[config.mk]
export PLATFORM = asap7
export DESIGN_NAME = iroot_seq_flat
export DESIGN_NICKNAME = d
export VERILOG_FILES = /design/src/rtl/iroot_seq_if.sv /design/src/rtl/iroot_seq.sv /design/src/flat_wrapper.sv
export SDC_FILE = /design/constraint.sdc
export NUM_CORES = 1
export LEC_CHECK = 0
export ABC_AREA = 1
export BUFFER_PORTS_ARGS = -buffer_cell BUFx2_ASAP7_75t_R
export CAP_MARGIN = 20
export CORE_ASPECT_RATIO = 1.75
export CORE_MARGIN = 1.2
export CORE_UTILIZATION = 32
export CORNER = TC
export DETAILED_ROUTE_END_ITERATION = 6
export PLACE_DENSITY = 0.57
export SYNTH_ARGS = -nofsm -noshare
export SYNTH_HDL_FRONTEND = slang
export SYNTH_SLANG_ARGS = --single-unit
[constraint.sdc]
# times in ps, capacitances in fF
create_clock -name clk -period 430 [get_ports clk]
set_input_delay 43 -clock clk [delete_from_list [all_inputs] [get_ports clk]]
set_output_delay 43 -clock clk [all_outputs]
set_load 2 [all_outputs]
[src/rtl/iroot_seq_if.sv]
// Request/response bundle for iroot_seq: start/mode/operand in, busy/done/result out.
interface iroot_seq_if #(
  parameter int unsigned WIDTH = 8
);
  localparam int unsigned RW = (WIDTH + 1) / 2;

  logic             start;
  logic             mode;
  logic [WIDTH-1:0] a;
  logic             busy;
  logic             done;
  logic [RW-1:0]    res;
  logic [WIDTH-1:0] rem;

  modport master (output start, mode, a, input busy, done, res, rem);
  modport slave  (input start, mode, a, output busy, done, res, rem);
endinterface

[src/rtl/iroot_seq.sv]
// iroot_seq: sequential floor square/cube root, digit-by-digit restoring.
// One result digit per CALC/STEP pair; latency depends only on mode and WIDTH.
// Optional feature macro: IROOT_REM_EN builds the remainder register;
// without it rem is tied to zero.
module iroot_seq #(
  parameter int unsigned WIDTH = 8
) (
  input  logic        clk,
  input  logic        rst,
  iroot_seq_if.slave  bus
);
  localparam int unsigned RW   = (WIDTH + 1) / 2;
  localparam int unsigned BW   = 2 * WIDTH + 2;
  localparam int unsigned SW   = $clog2(WIDTH + 1);
  localparam int unsigned CW   = $clog2(WIDTH + 1);
  localparam int unsigned N_SQ = (WIDTH + 1) / 2;
  localparam int unsigned N_CB = (WIDTH + 2) / 3;
  localparam int unsigned S_SQ = 2 * (N_SQ - 1);
  localparam int unsigned S_CB = 3 * (N_CB - 1);

  typedef enum logic [1:0] {IDLE, CALC, STEP, DONE} state_t;

  state_t           state_q, state_d;
  logic [WIDTH-1:0] x_q;
  logic [RW-1:0]    y_q;
  logic [SW-1:0]    s_q;
  logic [CW-1:0]    cnt_q;
  logic             cube_q;
  logic [BW-1:0]    b_q;
  logic             busy_q, done_q;
  logic [RW-1:0]    res_q;

  logic [BW-1:0]    y_ext_c, b_c;
  logic [WIDTH-1:0] x_step_c;
  logic [RW-1:0]    y_step_c;
  logic             last_c;

  // State register
  always_ff @(posedge clk or posedge rst) begin
    if (rst) state_q <= IDLE;
    else     state_q <= state_d;
  end

  // Next-state logic
  always_comb begin
    state_d = state_q;
    case (state_q)
      IDLE:    if (bus.start) state_d = CALC;
      CALC:    state_d = STEP;
      STEP:    state_d = (cnt_q == CW'(1)) ? DONE : CALC;
      DONE:    state_d = IDLE;
      default: state_d = IDLE;
    endcase
  end

  // Trial subtrahend from the pre-doubling y, and the conditional subtract
  always_comb begin
    y_ext_c  = BW'(y_q);
    b_c      = '0;
    x_step_c = x_q;
    y_step_c = y_q;
    if (cube_q) b_c = (BW'(12) * y_ext_c * y_ext_c + BW'(6) * y_ext_c + BW'(1)) << s_q;
    else        b_c = (BW'(4) * y_ext_c + BW'(1)) << s_q;
    if (BW'(x_q) >= b_q) begin
      x_step_c = WIDTH'(BW'(x_q) - b_q);
      y_step_c = y_q + RW'(1);
    end
  end

  assign last_c = (state_q == STEP) && (cnt_q == CW'(1));

  // Datapath, handshake flags and result register
  always_ff @(posedge clk or posedge rst) begin
    if (rst) begin
      x_q    <= '0;
      y_q    <= '0;
      s_q    <= '0;
      cnt_q  <= '0;
      cube_q <= 1'b0;
      b_q    <= '0;
      busy_q <= 1'b0;
      done_q <= 1'b0;
      res_q  <= '0;
    end else begin
      busy_q <= (state_d != IDLE);
      done_q <= (state_d == DONE);
      case (state_q)
        IDLE: if (bus.start) begin
          x_q    <= bus.a;
          y_q    <= '0;
          cube_q <= bus.mode;
          s_q    <= bus.mode ? SW'(S_CB) : SW'(S_SQ);
          cnt_q  <= bus.mode ? CW'(N_CB) : CW'(N_SQ);
        end
        CALC: begin
          b_q <= b_c;
          y_q <= y_q << 1;
        end
        STEP: begin
          x_q   <= x_step_c;
          y_q   <= y_step_c;
          s_q   <= s_q - (cube_q ? SW'(3) : SW'(2));
          cnt_q <= cnt_q - CW'(1);
        end
        default: ;
      endcase
      if (last_c) res_q <= y_step_c;
    end
  end

`ifdef IROOT_REM_EN
  logic [WIDTH-1:0] rem_q;

  // Remainder register, loaded alongside the result
  always_ff @(posedge clk or posedge rst) begin
    if (rst)         rem_q <= '0;
    else if (last_c) rem_q <= x_step_c;
  end

  assign bus.rem = rem_q;
`else
  assign bus.rem = '0;
`endif

  assign bus.busy = busy_q;
  assign bus.done = done_q;
  assign bus.res  = res_q;
endmodule
[src/flat_wrapper.sv]
// flat-port wrapper written by rule: the top's interface ports become plain ports
module iroot_seq_flat 
#(
  parameter int unsigned WIDTH = 8
)
  (clk, rst, bus_start, bus_mode, bus_a, bus_busy, bus_done, bus_res, bus_rem);
  iroot_seq_if #(.WIDTH(WIDTH)) bus_i ();
  input  logic clk;
  input  logic rst;
  input wire logic [$bits(bus_i.start)-1:0] bus_start;
  input wire logic [$bits(bus_i.mode)-1:0] bus_mode;
  input wire logic [$bits(bus_i.a)-1:0] bus_a;
  output wire logic [$bits(bus_i.busy)-1:0] bus_busy;
  output wire logic [$bits(bus_i.done)-1:0] bus_done;
  output wire logic [$bits(bus_i.res)-1:0] bus_res;
  output wire logic [$bits(bus_i.rem)-1:0] bus_rem;
  assign bus_i.start = bus_start;
  assign bus_i.mode = bus_mode;
  assign bus_i.a = bus_a;
  assign bus_busy = bus_i.busy;
  assign bus_done = bus_i.done;
  assign bus_res = bus_i.res;
  assign bus_rem = bus_i.rem;
  iroot_seq #(.WIDTH(WIDTH)) u_core (.clk(clk), .rst(rst), .bus(bus_i));
endmodule
==> results of run 1 <==
[routing by layer]
layer / vias up / wire, µm
M5: 0 / 45
M6: 0 / 0
M4: 31 / 37
M1: 1572 / -
M2: 2239 / 365
M3: 109 / 749
M7: - / 0
[Yosys cell counts, drive strengths merged]
cell type / count
XOR2: 12
AOI21: 55
AO21: 31
OAI21: 51
AO32: 2
AND3: 13
XNOR2: 2
NAND3: 4
FA: 1
NAND2: 45
NOR2: 44
AO221: 1
OR3: 3
TIELO: 1
DFFASRHQN: 47
OA21: 19
TIEHI: 1
AND4: 3
AOI211: 1
INV: 59
AND2: 22
BUF: 33
AO22: 1
NOR3: 2
OAI22: 10
OR2: 2
AOI22: 1
[where the power goes]
part / internal [mW] / total, mW / switching (mW)
logic: 0.309 / 0.791 / 0.481
registers: 0.203 / 0.267 / 0.0639
clock network: 0.0263 / 0.0725 / 0.0462
total: 0.539 / 1.13 / 0.591
[registers in the layout, indices dropped and copies added, names as in the netlist]
| signal | count |
|---|---|
| u_core.bus.res | 4 |
| u_core.s_q | 4 |
| u_core.bus.busy | 1 |
| u_core.y_q | 4 |
| u_core.cube_q | 1 |
| u_core.bus.done | 1 |
| u_core.b_q | 18 |
| u_core.state_q | 2 |
| u_core.x_q | 8 |
| u_core.cnt_q | 4 |
[per-stage QoR]
step | util, % | area (µm²) | power (mW) | hold slack, ps | cells
5_1_grt | 36.4 | 64.4 | 1.18 | 1.83 | 652
3_3_place_gp | 35.9 | 63.7 | 1.06 | 56.5 | 644
6_report | 36.4 | 64.4 | 1.13 | 5.63 | 652
3_5_place_dp | 35.9 | 63.7 | 1.07 | 56.9 | 644
4_1_cts | 36.4 | 64.4 | 1.14 | 2.89 | 652
2_1_floorplan | - | 60.3 | 0.987 | 50.9 | 519
[critical path, stage by stage (launching register included)]
cell and delay (ps):
DFFASRHQNx1 68, INVx1 26, NOR2x1 22, FAx1 26, INVx1 28, NOR3x2 22, NAND2x2 17, INVx2 11
OAI21x1 24, OAI21x1 65, NOR2x1 30, AOI21x1 18
[how the worst max path moves through the flow]
stage | slack, ps | cells past startpoint | end
after floorplan | 107 | 12 | u_core.x_q[2]
after global placement | 59 | 11 | u_core.x_q[6]
after detailed placement | 54 | 11 | u_core.x_q[6]
after CTS | 55 | 11 | u_core.x_q[6]
after global routing | 33 | 11 | u_core.x_q[6]
final | 54 | 11 | u_core.x_q[6]
[logic make-up after synthesis]
family | after synthesis
AOI/OAI and AO/OA | 172
and+or+nand+nor | 138
buffers and inverters | 92
DFF | 47
xor gates and xnor gates | 14
other | 2
adders and majority gates | 1
[final cells by class]
cell class / count / area (µm²)
clock buffer: 6 / 0.583
clock inverter: 2 / 0.204
fill: 920 / 113
inverter: 59 / 2.70
multi-input combinational: 325 / 34.7
sequential: 47 / 17.8
tap: 130 / 3.79
tie: 55 / 2.41
timing repair buffer: 28 / 2.20
==> impl_results.rst, run 1 <==
.. list-table::
   :header-rows: 1

   * - Metric
     - Value
   * - Largest family of logic cells by synthesized area
     - compound AO/OA/AOI/OAI gates
   * - Final period utilization
     - 87.5%
   * - Synthesized-area fraction occupied by and/or/nand/nor cells
     - 22.4%
   * - Via count of the first global-routing pass
     - 3873
   * - Required time of the critical path
     - 474 ps
   * - Total number of vias
     - 3951
   * - Final setup TNS
     - 0 ps
   * - Cell type with the highest aggregate area in the netlist
     - DFFASRHQNx1
   * - Core region area
     - 177 µm²
   * - Largest fanout on the critical path
     - 11
   * - R2R setup slack
     - 54 ps
   * - GRT busiest layer
     - M3
   * - Critical path type
     - flop to flop
   * - Setup clock skew after layout
     - 5.18 ps
   * - Proportion of layout cells with a drive suffix above 1
     - 20.3%
   * - Critical hold path startpoint
     - bus_mode
   * - Power per standard cell area
     - 17500 nW/µm²
   * - Level count of the clock H-tree
     - 2
   * - Count of maximum capacitance violations
     - 0
   * - Post-cts resize count
     - 0
   * - Mapped Cells
     - 466
   * - Horiz. Die Dim
     - 12.6 µm
   * - Commonest cells after routing, fill and taps aside
     - AOI21x1, INVx1, OAI21x1
   * - Top post-synthesis cells by area
     - DFFASRHQNx1, AOI21x1, OAI21x1
   * - Status
     - finished clean
   * - Hold/Removal Path Class
     - primary input to flop
   * - Sort of element at the end of the critical path
     - flop
   * - Number of top-level pins
     - 26
   * - Worst setup slack after layout
     - 53.6 ps
   * - Total congestion overflow after global routing
     - 0
   * - CTS Buf Count
     - 5
   * - Crit Reg-Reg Endpoint
     - u_core.x_q[6]
   * - Share of the yosys chip area belonging to registers
     - 30.7%
   * - Antenna viol nets, final
     - 0
   * - Residual DRC count
     - 0
   * - Total of flip-flops plus latches after synthesis
     - 47
   * - Achievable Freq
     - 2.66 GHz
   * - Nets
     - 534
   * - Area fraction in compound gates after synthesis
     - 33.3%
   * - Pre-CTS setup slack
     - 53.9 ps
   * - Worst-Margin Slew
     - 232 ps
   * - Post-CTS Hold Buffers
     - 0
   * - Clock tree from TritonCTS
     - done
   * - Final HPWL DP
     - 992 µm
   * - Post-layout minimum cycle time
     - 376 ps
   * - Buffers from clock root to sink, at most
     - 2
   * - Wire per inst
     - 1.84 µm
   * - Site row count
     - 65
   * - Most common cell after layout, fill and taps aside
     - AOI21x1
   * - Number of setup buffers added after CTS
     - 0
   * - Number of cells traversed by the worst register-to-register path
     - 11
   * - Launching element of the worst setup path
     - u_core.x_q[0]
   * - Worst endpoint data arrival time
     - 421 ps
   * - Final setup violation count
     - 0
   * - Inserted Diodes
     - 0
   * - Cell area after technology mapping
     - 58.0 µm²
   * - Max-Slew Margin vs Limit
     - 27.6%
   * - Final hold violations
     - 0
   * - Initial core utilization
     - 32.7%
   * - Mean instance size in the synthesized netlist
     - 0.124 µm²
   * - M3 track demand over resource
     - 14.9%
   * - Post-synth top area share
     - 30.7%
   * - Xor/xnor share of the synthesized area
     - 3.90%
   * - Drt first-iter violations
     - 19
   * - Vias per cell
     - 6.06
   * - Clock sink total
     - 47
   * - Static leakage power
     - 40.5 nW
   * - Global routing M4 resource utilization
     - 0.813%
   * - IO Port Bufs
     - 17
   * - Skew-Pair Late Insertion Delay
     - 60 ps
   * - First-pass GRT wire length
     - 1.92 mm
   * - Clock transition time at the flip-flop clock pins of the worst setup and hold paths
     - 29 ps
   * - Peak ir drop on the vdd network
     - 3660 µV
   * - Global-route track usage on M2
     - 9.72%
   * - Root buf cell
     - BUFx4
   * - Max-slew violation total from the final report
     - 0
   * - Number of stages on the worst hold path
     - 2
   * - Routed WL
     - 1.20 mm
   * - Share of synthesized cell area in full adder, half adder and majority cells
     - 0.352%
   * - Die outline area
     - 254 µm²
   * - Global Route Usage Sum
     - 5.87%
   * - First-pass iteration count of the detailed router
     - 4
   * - Worst hold path endpoint
     - u_core.cube_q
   * - Library cells used by synthesis
     - 34
   * - GPL Wtd Cong
     - 0.552
   * - Yosys Warn Count
     - 1
   * - Maximum number of pins on one net before global-route repair
     - 48
   * - P&R area growth vs syn
     - 11.2%
   * - Worst reg2reg path startpoint
     - u_core.x_q[0]
   * - Die Y
     - 20.2 µm
   * - Unrepaired setup endpoints after global routing
     - no
   * - CP startpoint kind
     - flop
Note: power is estimated with default switching activity, not from simulation.
==> inputs of run 2 (changes only) <==
Settings changed: CORE_UTILIZATION 32 to 60, PLACE_DENSITY 0.57 to 0.88.
Clock period 430 ps to 400 ps, I/O delays scaled along.
==> run 2 against run 1 <==
  * Worst hold slack got worse by 1.8 ps
  * Die area decreased by 40%
  * Clock-buffer cell count unchanged
  * Sequential share of layout area increased by 0.30 points
  * Worst setup slack got worse by 30 ps
  * Flip-flop and latch count unchanged
  * Critical path depth unchanged
  * Sequential power increased by 7.5%
  * Register-to-register slack got worse by 30 ps
  * Maximum frequency about the same
  * Critical endpoint unchanged
  * Largest power group unchanged
==> impl_results.rst, run 2 (synthesis gave the netlist of run 1 again) <==
.. list-table::
   :header-rows: 1

   * - Metric
     - Value
   * - Inserted Diodes
     - 0 (unchanged)
   * - Clock tree from TritonCTS
     - done (unchanged)
   * - Initial core utilization
     - 62.2% (was 32.7%)
   * - Max-Slew Margin vs Limit
     - 37.0% (was 27.6%)
   * - Worst-Margin Slew
     - 202 ps (was 232 ps)
   * - Peak ir drop on the vdd network
     - 5260 µV (was 3660 µV)
   * - Via count of the first global-routing pass
     - 3920 (was 3873)
   * - Worst slack on hold paths
     - 3.83 ps (was 5.63 ps)
   * - Number of setup buffers added after CTS
     - 0 (unchanged)
   * - Worst endpoint data arrival time
     - 419 ps (was 421 ps)
   * - Residual DRC count
     - 0 (unchanged)
   * - Most common cell after layout, fill and taps aside
     - AOI21x1 (unchanged)
   * - Core region area
     - 93.2 µm² (was 177 µm²)
   * - Post-cts resize count
     - 0 (unchanged)
   * - Final instance area
     - 63.7 µm² (was 64.4 µm²)
   * - Hold/Removal Path Class
     - primary input to flop (unchanged)
   * - Number of flip-flops in the largest register
     - 18 (unchanged)
   * - Post-layout minimum cycle time
     - 376 ps (about the same)
   * - Static leakage power
     - 40.8 nW (was 40.5 nW)
   * - Horiz. Die Dim
     - 9.83 µm (was 12.6 µm)
   * - Final setup violation count
     - 0 (unchanged)
   * - Largest registers
     - u_core.b_q: 18 flops, u_core.x_q: 8 flops (unchanged)
   * - Post-CTS Hold Buffers
     - 0 (unchanged)
   * - M4 Routed Length
     - 69 µm (was 37 µm)
   * - Number of placed instances, taps included
     - 608 (was 644)
   * - Final hold violations
     - 0 (unchanged)
   * - Filler instances
     - 503 (was 920)
   * - Skew-Pair Late Insertion Delay
     - 59 ps (was 60 ps)
   * - First-pass GRT wire length
     - 1.76 mm (was 1.92 mm)
   * - Routed WL
     - 1.05 mm (was 1.20 mm)
   * - Clock transition time at the flip-flop clock pins of the worst setup and hold paths
     - 29 ps (about the same)
   * - Final Non-Filler Cells
     - 616 (was 652)
   * - CP peak stage delay
     - 69 ps (was 68 ps)
   * - Max-slew violation total from the final report
     - 0 (unchanged)
   * - Sort of element at the end of the critical path
     - flop (unchanged)
   * - Maximum number of pins on one net before global-route repair
     - 48 (unchanged)
   * - Antenna viol nets, final
     - 0 (unchanged)
   * - Status
     - finished clean (unchanged)
   * - Proportion of layout cells with a drive suffix above 1
     - 20.3% (unchanged)
   * - Largest fanout on the critical path
     - 11 (unchanged)
   * - Kind of cell with the highest combined delay on the critical path
     - compound AO/OA/AOI/OAI gates (unchanged)
   * - Global Route Usage Sum
     - 8.70% (was 5.87%)
   * - Achievable Freq
     - 2.66 GHz (about the same)
   * - Worst-path cell with the longest stage delay
     - DFFASRHQNx1 (unchanged)
   * - P&R area growth vs syn
     - 9.99% (was 11.2%)
   * - Register with the most flip-flops
     - u_core.b_q (unchanged)
   * - Critical path type
     - flop to flop (unchanged)
   * - Instance area after placement
     - 62.6 µm² (was 63.7 µm²)
   * - Total number of vias
     - 3978 (was 3951)
   * - Number of buffer and inverter instances along the worst setup path
     - 3 (unchanged)
   * - Topmost layer with routed signal wires
     - M5 (unchanged)
   * - Buffers from clock root to sink, at most
     - 2 (unchanged)
   * - Number of top-level pins
     - 26 (unchanged)
   * - Drt first-iter violations
     - 39 (was 19)
   * - DR WL M3
     - 655 µm (was 749 µm)
   * - Level count of the clock H-tree
     - 2 (unchanged)
   * - Die outline area
     - 151 µm² (was 254 µm²)
   * - Site row count
     - 47 (was 65)
   * - GPL Wtd Cong
     - 0.551 (was 0.552)
   * - Power per standard cell area
     - 19100 nW/µm² (was 17500 nW/µm²)
   * - CP startpoint kind
     - flop (unchanged)
   * - Total congestion overflow after global routing
     - 0 (unchanged)
   * - Wire per inst
     - 1.71 µm (was 1.84 µm)
   * - Root buf cell
     - BUFx4 (unchanged)
   * - Commonest cells after routing, fill and taps aside
     - AOI21x1, INVx1, OAI21x1 (unchanged)
   * - Wl on M2
     - 292 µm (was 365 µm)
   * - R2R setup slack
     - 24 ps (was 54 ps)
   * - First-pass iteration count of the detailed router
     - 4 (unchanged)
   * - Final HPWL DP
     - 889 µm (was 992 µm)
   * - Required time of the critical path
     - 443 ps (was 474 ps)
   * - Die Y
     - 15.4 µm (was 20.2 µm)
   * - IO Port Bufs
     - 17 (unchanged)
   * - Final setup TNS
     - 0 ps (unchanged)
   * - CTS Buf Count
     - 5 (unchanged)
   * - Unrepaired setup endpoints after global routing
     - no (unchanged)
   * - Vias per cell
     - 6.46 (was 6.06)
   * - Setup clock skew after layout
     - 4.28 ps (was 5.18 ps)
   * - Clock sink total
     - 47 (unchanged)
   * - Nets
     - 534 (unchanged)
   * - Count of maximum capacitance violations
     - 0 (unchanged)
   * - Critical path cell sequence
     - INVx1, NOR2x1, FAx1, INVx1, NOR3x2, NAND2x2, INVx2, OAI21x1, OAI21x1, NOR2x1, AOI21x1 (unchanged)
   * - Final period utilization
     - 94.1% (was 87.5%)
## run 2: changes by cell type in the layout (fill, tap and decap cells not counted), sizes merged
cell     delta
CKINVDC     +1
INV         -1
## run 2: cell type report
type	instances	area, µm²	area share (%)
tie	55	2.41	3.77
clock buffer	6	0.714	1.12
tap	94	2.74	4.30
inverter	59	2.70	4.23
multi-input combinational	325	34.7	54.5
clock inverter	2	0.423	0.663
sequential	47	17.8	28.0
timing repair buffer	28	2.20	3.45
## run 2: final timing paths
path,endpoint,cells past startpoint,startpoint
max,u_core.x_q[6],11,u_core.x_q[0]
min,u_core.cube_q,2,bus_mode
max reg2reg,u_core.x_q[6],11,u_core.x_q[0]
min reg2reg,u_core.x_q[0],1,u_core.x_q[0]
max in group asynchronous,u_core.b_q[10],2,rst
min in group asynchronous,u_core.state_q[0],2,rst
## run 2: metrics by stage
step	util, %	setup WS [ps]	total power [mW]
floorplan	-	77.5	1.06
global route	68.4	4.35	1.27
global placement	67.2	33.7	1.12
CTS	68.4	25.5	1.22
detailed placement	67.2	23.7	1.13
finish	68.4	23.8	1.22
## run 2: per-layer routing
metal | vias to the layer above | GRT usage (%)
M7 | - | 0
M6 | 0 | 0
M5 | 0 | 2.68
M4 | 38 | 1.48
M3 | 184 | 22.2
M2 | 2184 | 14.9
M1 | 1572 | -
## run 2: report_power, final
part	switching [mW]	internal, mW	total [mW]
clock	0.0490	0.0367	0.0857
sequential	0.0684	0.219	0.287
combinational	0.513	0.332	0.846
==> inputs of run 3 (changes only) <==
Settings changed: CORE_ASPECT_RATIO 1.75 to 0.5, GPL_TIMING_DRIVEN from default to 0.
==> run 3 against run 2 <==
  * Flip-flop and latch count unchanged
  * First-iteration DRC count increased by 140%
  * Final cell count fell by 3.2%
  * Clock-buffer cell count stayed put
  * Largest power group unchanged
  * Clock skew shrank 0.67 ps
  * Worst hold slack better by 1.2 ps
  * Critical endpoint is now u_core.x_q[7]
  * Worst setup slack better by 29 ps
  * Wire length is 0.38% lower
  * Global-route usage up 0.13 points
  * Non-clock buffer count grew 24
  * Sequential share of layout area decreased by 0.16 points
  * Clock power decreased by 15%
==> impl_results.rst, run 3 (synthesis gave the netlist of run 1 again) <==
.. list-table::
   :header-rows: 1

   * - Metric
     - Value
   * - Status
     - finished clean (unchanged)
   * - R2R setup slack
     - 53 ps (was 24 ps)
   * - Core occupancy in the finished layout
     - 68.7% (was 68.4%)
   * - Wire per inst
     - 1.76 µm (was 1.71 µm)
   * - Maximum number of pins on one net before global-route repair
     - 27 (was 48)
   * - Inserted Diodes
     - 0 (unchanged)
   * - GPL Wtd Cong
     - 0.626 (was 0.551)
   * - CTS Buf Count
     - 5 (unchanged)
   * - Root buf cell
     - BUFx4 (unchanged)
   * - Proportion of layout cells with a drive suffix above 1
     - 23.8% (was 20.3%)
   * - Final setup TNS
     - 0 ps (unchanged)
   * - Most common cell after layout, fill and taps aside
     - AOI21x1 (unchanged)
   * - Largest registers
     - u_core.b_q: 18 flops, u_core.x_q: 8 flops (unchanged)
   * - Static leakage power
     - 43.4 nW (was 40.8 nW)
   * - Global Route Usage Sum
     - 8.83% (was 8.70%)
   * - Final HPWL DP
     - 849 µm (was 889 µm)
   * - First-pass iteration count of the detailed router
     - 4 (unchanged)
   * - CP peak stage delay
     - 68 ps (was 69 ps)
   * - Commonest cells after routing, fill and taps aside
     - AOI21x1, INVx1, OAI21x1 (unchanged)
   * - Die Y
     - 9.35 µm (was 15.4 µm)
   * - Core region area
     - 93.3 µm² (was 93.2 µm²)
   * - Final hold violations
     - 0 (unchanged)
   * - Clock sink total
     - 47 (unchanged)
   * - Register with the most flip-flops
     - u_core.b_q (unchanged)
   * - P&R area growth vs syn
     - 10.6% (was 9.99%)
   * - Horiz. Die Dim
     - 16.3 µm (was 9.83 µm)
   * - Critical path cell sequence
     - INVx1, NOR2x1, FAx1, INVx1, NOR3x2, NAND2x2, INVx2, OAI21x1, OAI21x1, BUFx6f, NAND2x1, OAI21x1 (was INVx1, NOR2x1, FAx1, INVx1, NOR3x2, NAND2x2, INVx2, OAI21x1, OAI21x1, NOR2x1, AOI21x1)
   * - Total number of vias
     - 4129 (was 3978)
   * - Worst-path cell with the longest stage delay
     - DFFASRHQNx1 (unchanged)
   * - Residual DRC count
     - 0 (unchanged)
   * - Cell with the most instances on the worst path
     - OAI21x1
   * - Global-route track usage on M2
     - 21.9% (was 14.9%)
   * - Power per standard cell area
     - 19100 nW/µm² (about the same)
   * - Clock tree from TritonCTS
     - done (unchanged)
   * - Worst-Margin Slew
     - 104 ps (was 202 ps)
   * - Nets
     - 558 (was 534)
   * - Largest fanout on the critical path
     - 10 (was 11)
   * - Skew-Pair Late Insertion Delay
     - 59 ps (about the same)
   * - Drt first-iter violations
     - 93 (was 39)
   * - GRT busiest layer
     - M2 (was M3)
   * - Max-slew violation total from the final report
     - 0 (unchanged)
   * - Hold/Removal Path Class
     - primary input to flop (unchanged)
   * - Peak ir drop on the vdd network
     - 4610 µV (was 5260 µV)
   * - Final setup violation count
     - 0 (unchanged)
   * - Sort of element at the end of the critical path
     - flop (unchanged)
   * - Worst endpoint data arrival time
     - 388 ps (was 419 ps)
   * - Antenna viol nets, final
     - 0 (unchanged)
   * - Post-cts resize count
     - 0 (unchanged)
   * - Initial core utilization
     - 62.1% (was 62.2%)
   * - Number of flip-flops in the largest register
     - 18 (unchanged)
   * - Site row count
     - 25 (was 47)
   * - First-pass GRT wire length
     - 1.74 mm (was 1.76 mm)
   * - Setup clock skew after layout
     - 3.61 ps (was 4.28 ps)
   * - Global routing M4 resource utilization
     - 2.40% (was 1.48%)
   * - CP startpoint kind
     - flop (unchanged)
   * - Via count of the first global-routing pass
     - 3750 (was 3920)
   * - Required time of the critical path
     - 441 ps (was 443 ps)
   * - Post-layout minimum cycle time
     - 347 ps (was 376 ps)
   * - Buffers from clock root to sink, at most
     - 2 (unchanged)
   * - Number of top-level pins
     - 26 (unchanged)
   * - Max-Slew Margin vs Limit
     - 67.5% (was 37.0%)
   * - Worst slack on hold paths
     - 5.04 ps (was 3.83 ps)
   * - Critical path type
     - flop to flop (unchanged)
   * - Filler instances
     - 495 (was 503)
   * - Total congestion overflow after global routing
     - 0 (unchanged)
   * - Vias per cell
     - 6.93 (was 6.46)
   * - Level count of the clock H-tree
     - 2 (unchanged)
   * - Die outline area
     - 152 µm² (was 151 µm²)
   * - Number of buffer and inverter instances along the worst setup path
     - 4 (was 3)
   * - Clock transition time at the flip-flop clock pins of the worst setup and hold paths
     - 27 ps (was 29 ps)
   * - Kind of cell with the highest combined delay on the critical path
     - buffers and inverters (was compound AO/OA/AOI/OAI gates)
   * - Count of maximum capacitance violations
     - 0 (unchanged)
   * - IO Port Bufs
     - 17 (unchanged)
   * - Achievable Freq
     - 2.88 GHz (was 2.66 GHz)
   * - Unrepaired setup endpoints after global routing
     - no (unchanged)
   * - Final period utilization
     - 86.8% (was 94.1%)
   * - Routed WL
     - 1.05 mm (about the same)
   * - M3 track demand over resource
     - 16.9% (was 22.2%)
run 3: repair_timing:
item	CTS	global route
setup buffers	0	0
hold endpoints to repair	1	0
setup endpoints to repair	0	0
hold buffers	1	0
run 3: final cells by class:
| class | instances | area [µm²] | share of cell area (%) |
|---|---|---|---|
| multi-input cells | 325 | 34.7 | 54.2 |
| repair buffers | 19 | 1.63 | 2.55 |
| flip-flops and latches | 47 | 17.8 | 27.8 |
| plain buffers | 33 | 2.62 | 4.09 |
| clock inverters | 2 | 0.146 | 0.227 |
| well taps | 50 | 1.46 | 2.27 |
| tie cells | 55 | 2.41 | 3.75 |
| inverters | 59 | 2.70 | 4.21 |
| clock buffers | 6 | 0.583 | 0.910 |
run 3: power breakdown:
group,internal (mW),switching (mW)
clock,0.0273,0.0459
combinational,0.348,0.539
sequential,0.218,0.0463
total,0.593,0.631
run 3: through the flow:
step | setup slack, ps | instance area (µm²) | std cells | total power, mW
floorplan | 77.5 | 60.3 | 519 | 1.06
global placement | 56.1 | 63.0 | 586 | 1.14
detailed placement | 53.1 | 63.3 | 587 | 1.15
CTS | 53.7 | 64.1 | 596 | 1.22
global route | 33.7 | 64.1 | 596 | 1.28
finish | 53.0 | 64.1 | 596 | 1.22
run 3: path summary, 6_finish.rpt:
| check | from | to | cells after the start |
|---|---|---|---|
| max | u_core.x_q[0] | u_core.x_q[7] | 12 |
| min | bus_mode | u_core.cube_q | 2 |
| max reg2reg | u_core.x_q[0] | u_core.x_q[7] | 12 |
| min reg2reg | u_core.x_q[0] | u_core.x_q[0] | 1 |
| max in group asynchronous | rst | u_core.bus.res[3] | 4 |
| min in group asynchronous | rst | u_core.x_q[5] | 3 |
run 3: worst register-to-register path, stage by stage, from the launching register on:
cell and delay [ps]:
DFFASRHQNx1 68, INVx1 25, NOR2x1 22, FAx1 27
INVx1 28, NOR3x2 23, NAND2x2 18, INVx2 11
OAI21x1 24, OAI21x1 27, BUFx6f 29, NAND2x1 14
OAI21x1 13
run 3: layer usage:
metal | vias up | routed length, µm
M1 | 1622 | -
M3 | 248 | 496
M2 | 2243 | 404
M5 | 0 | 16
M7 | - | 0
M6 | 0 | 0
M4 | 16 | 131
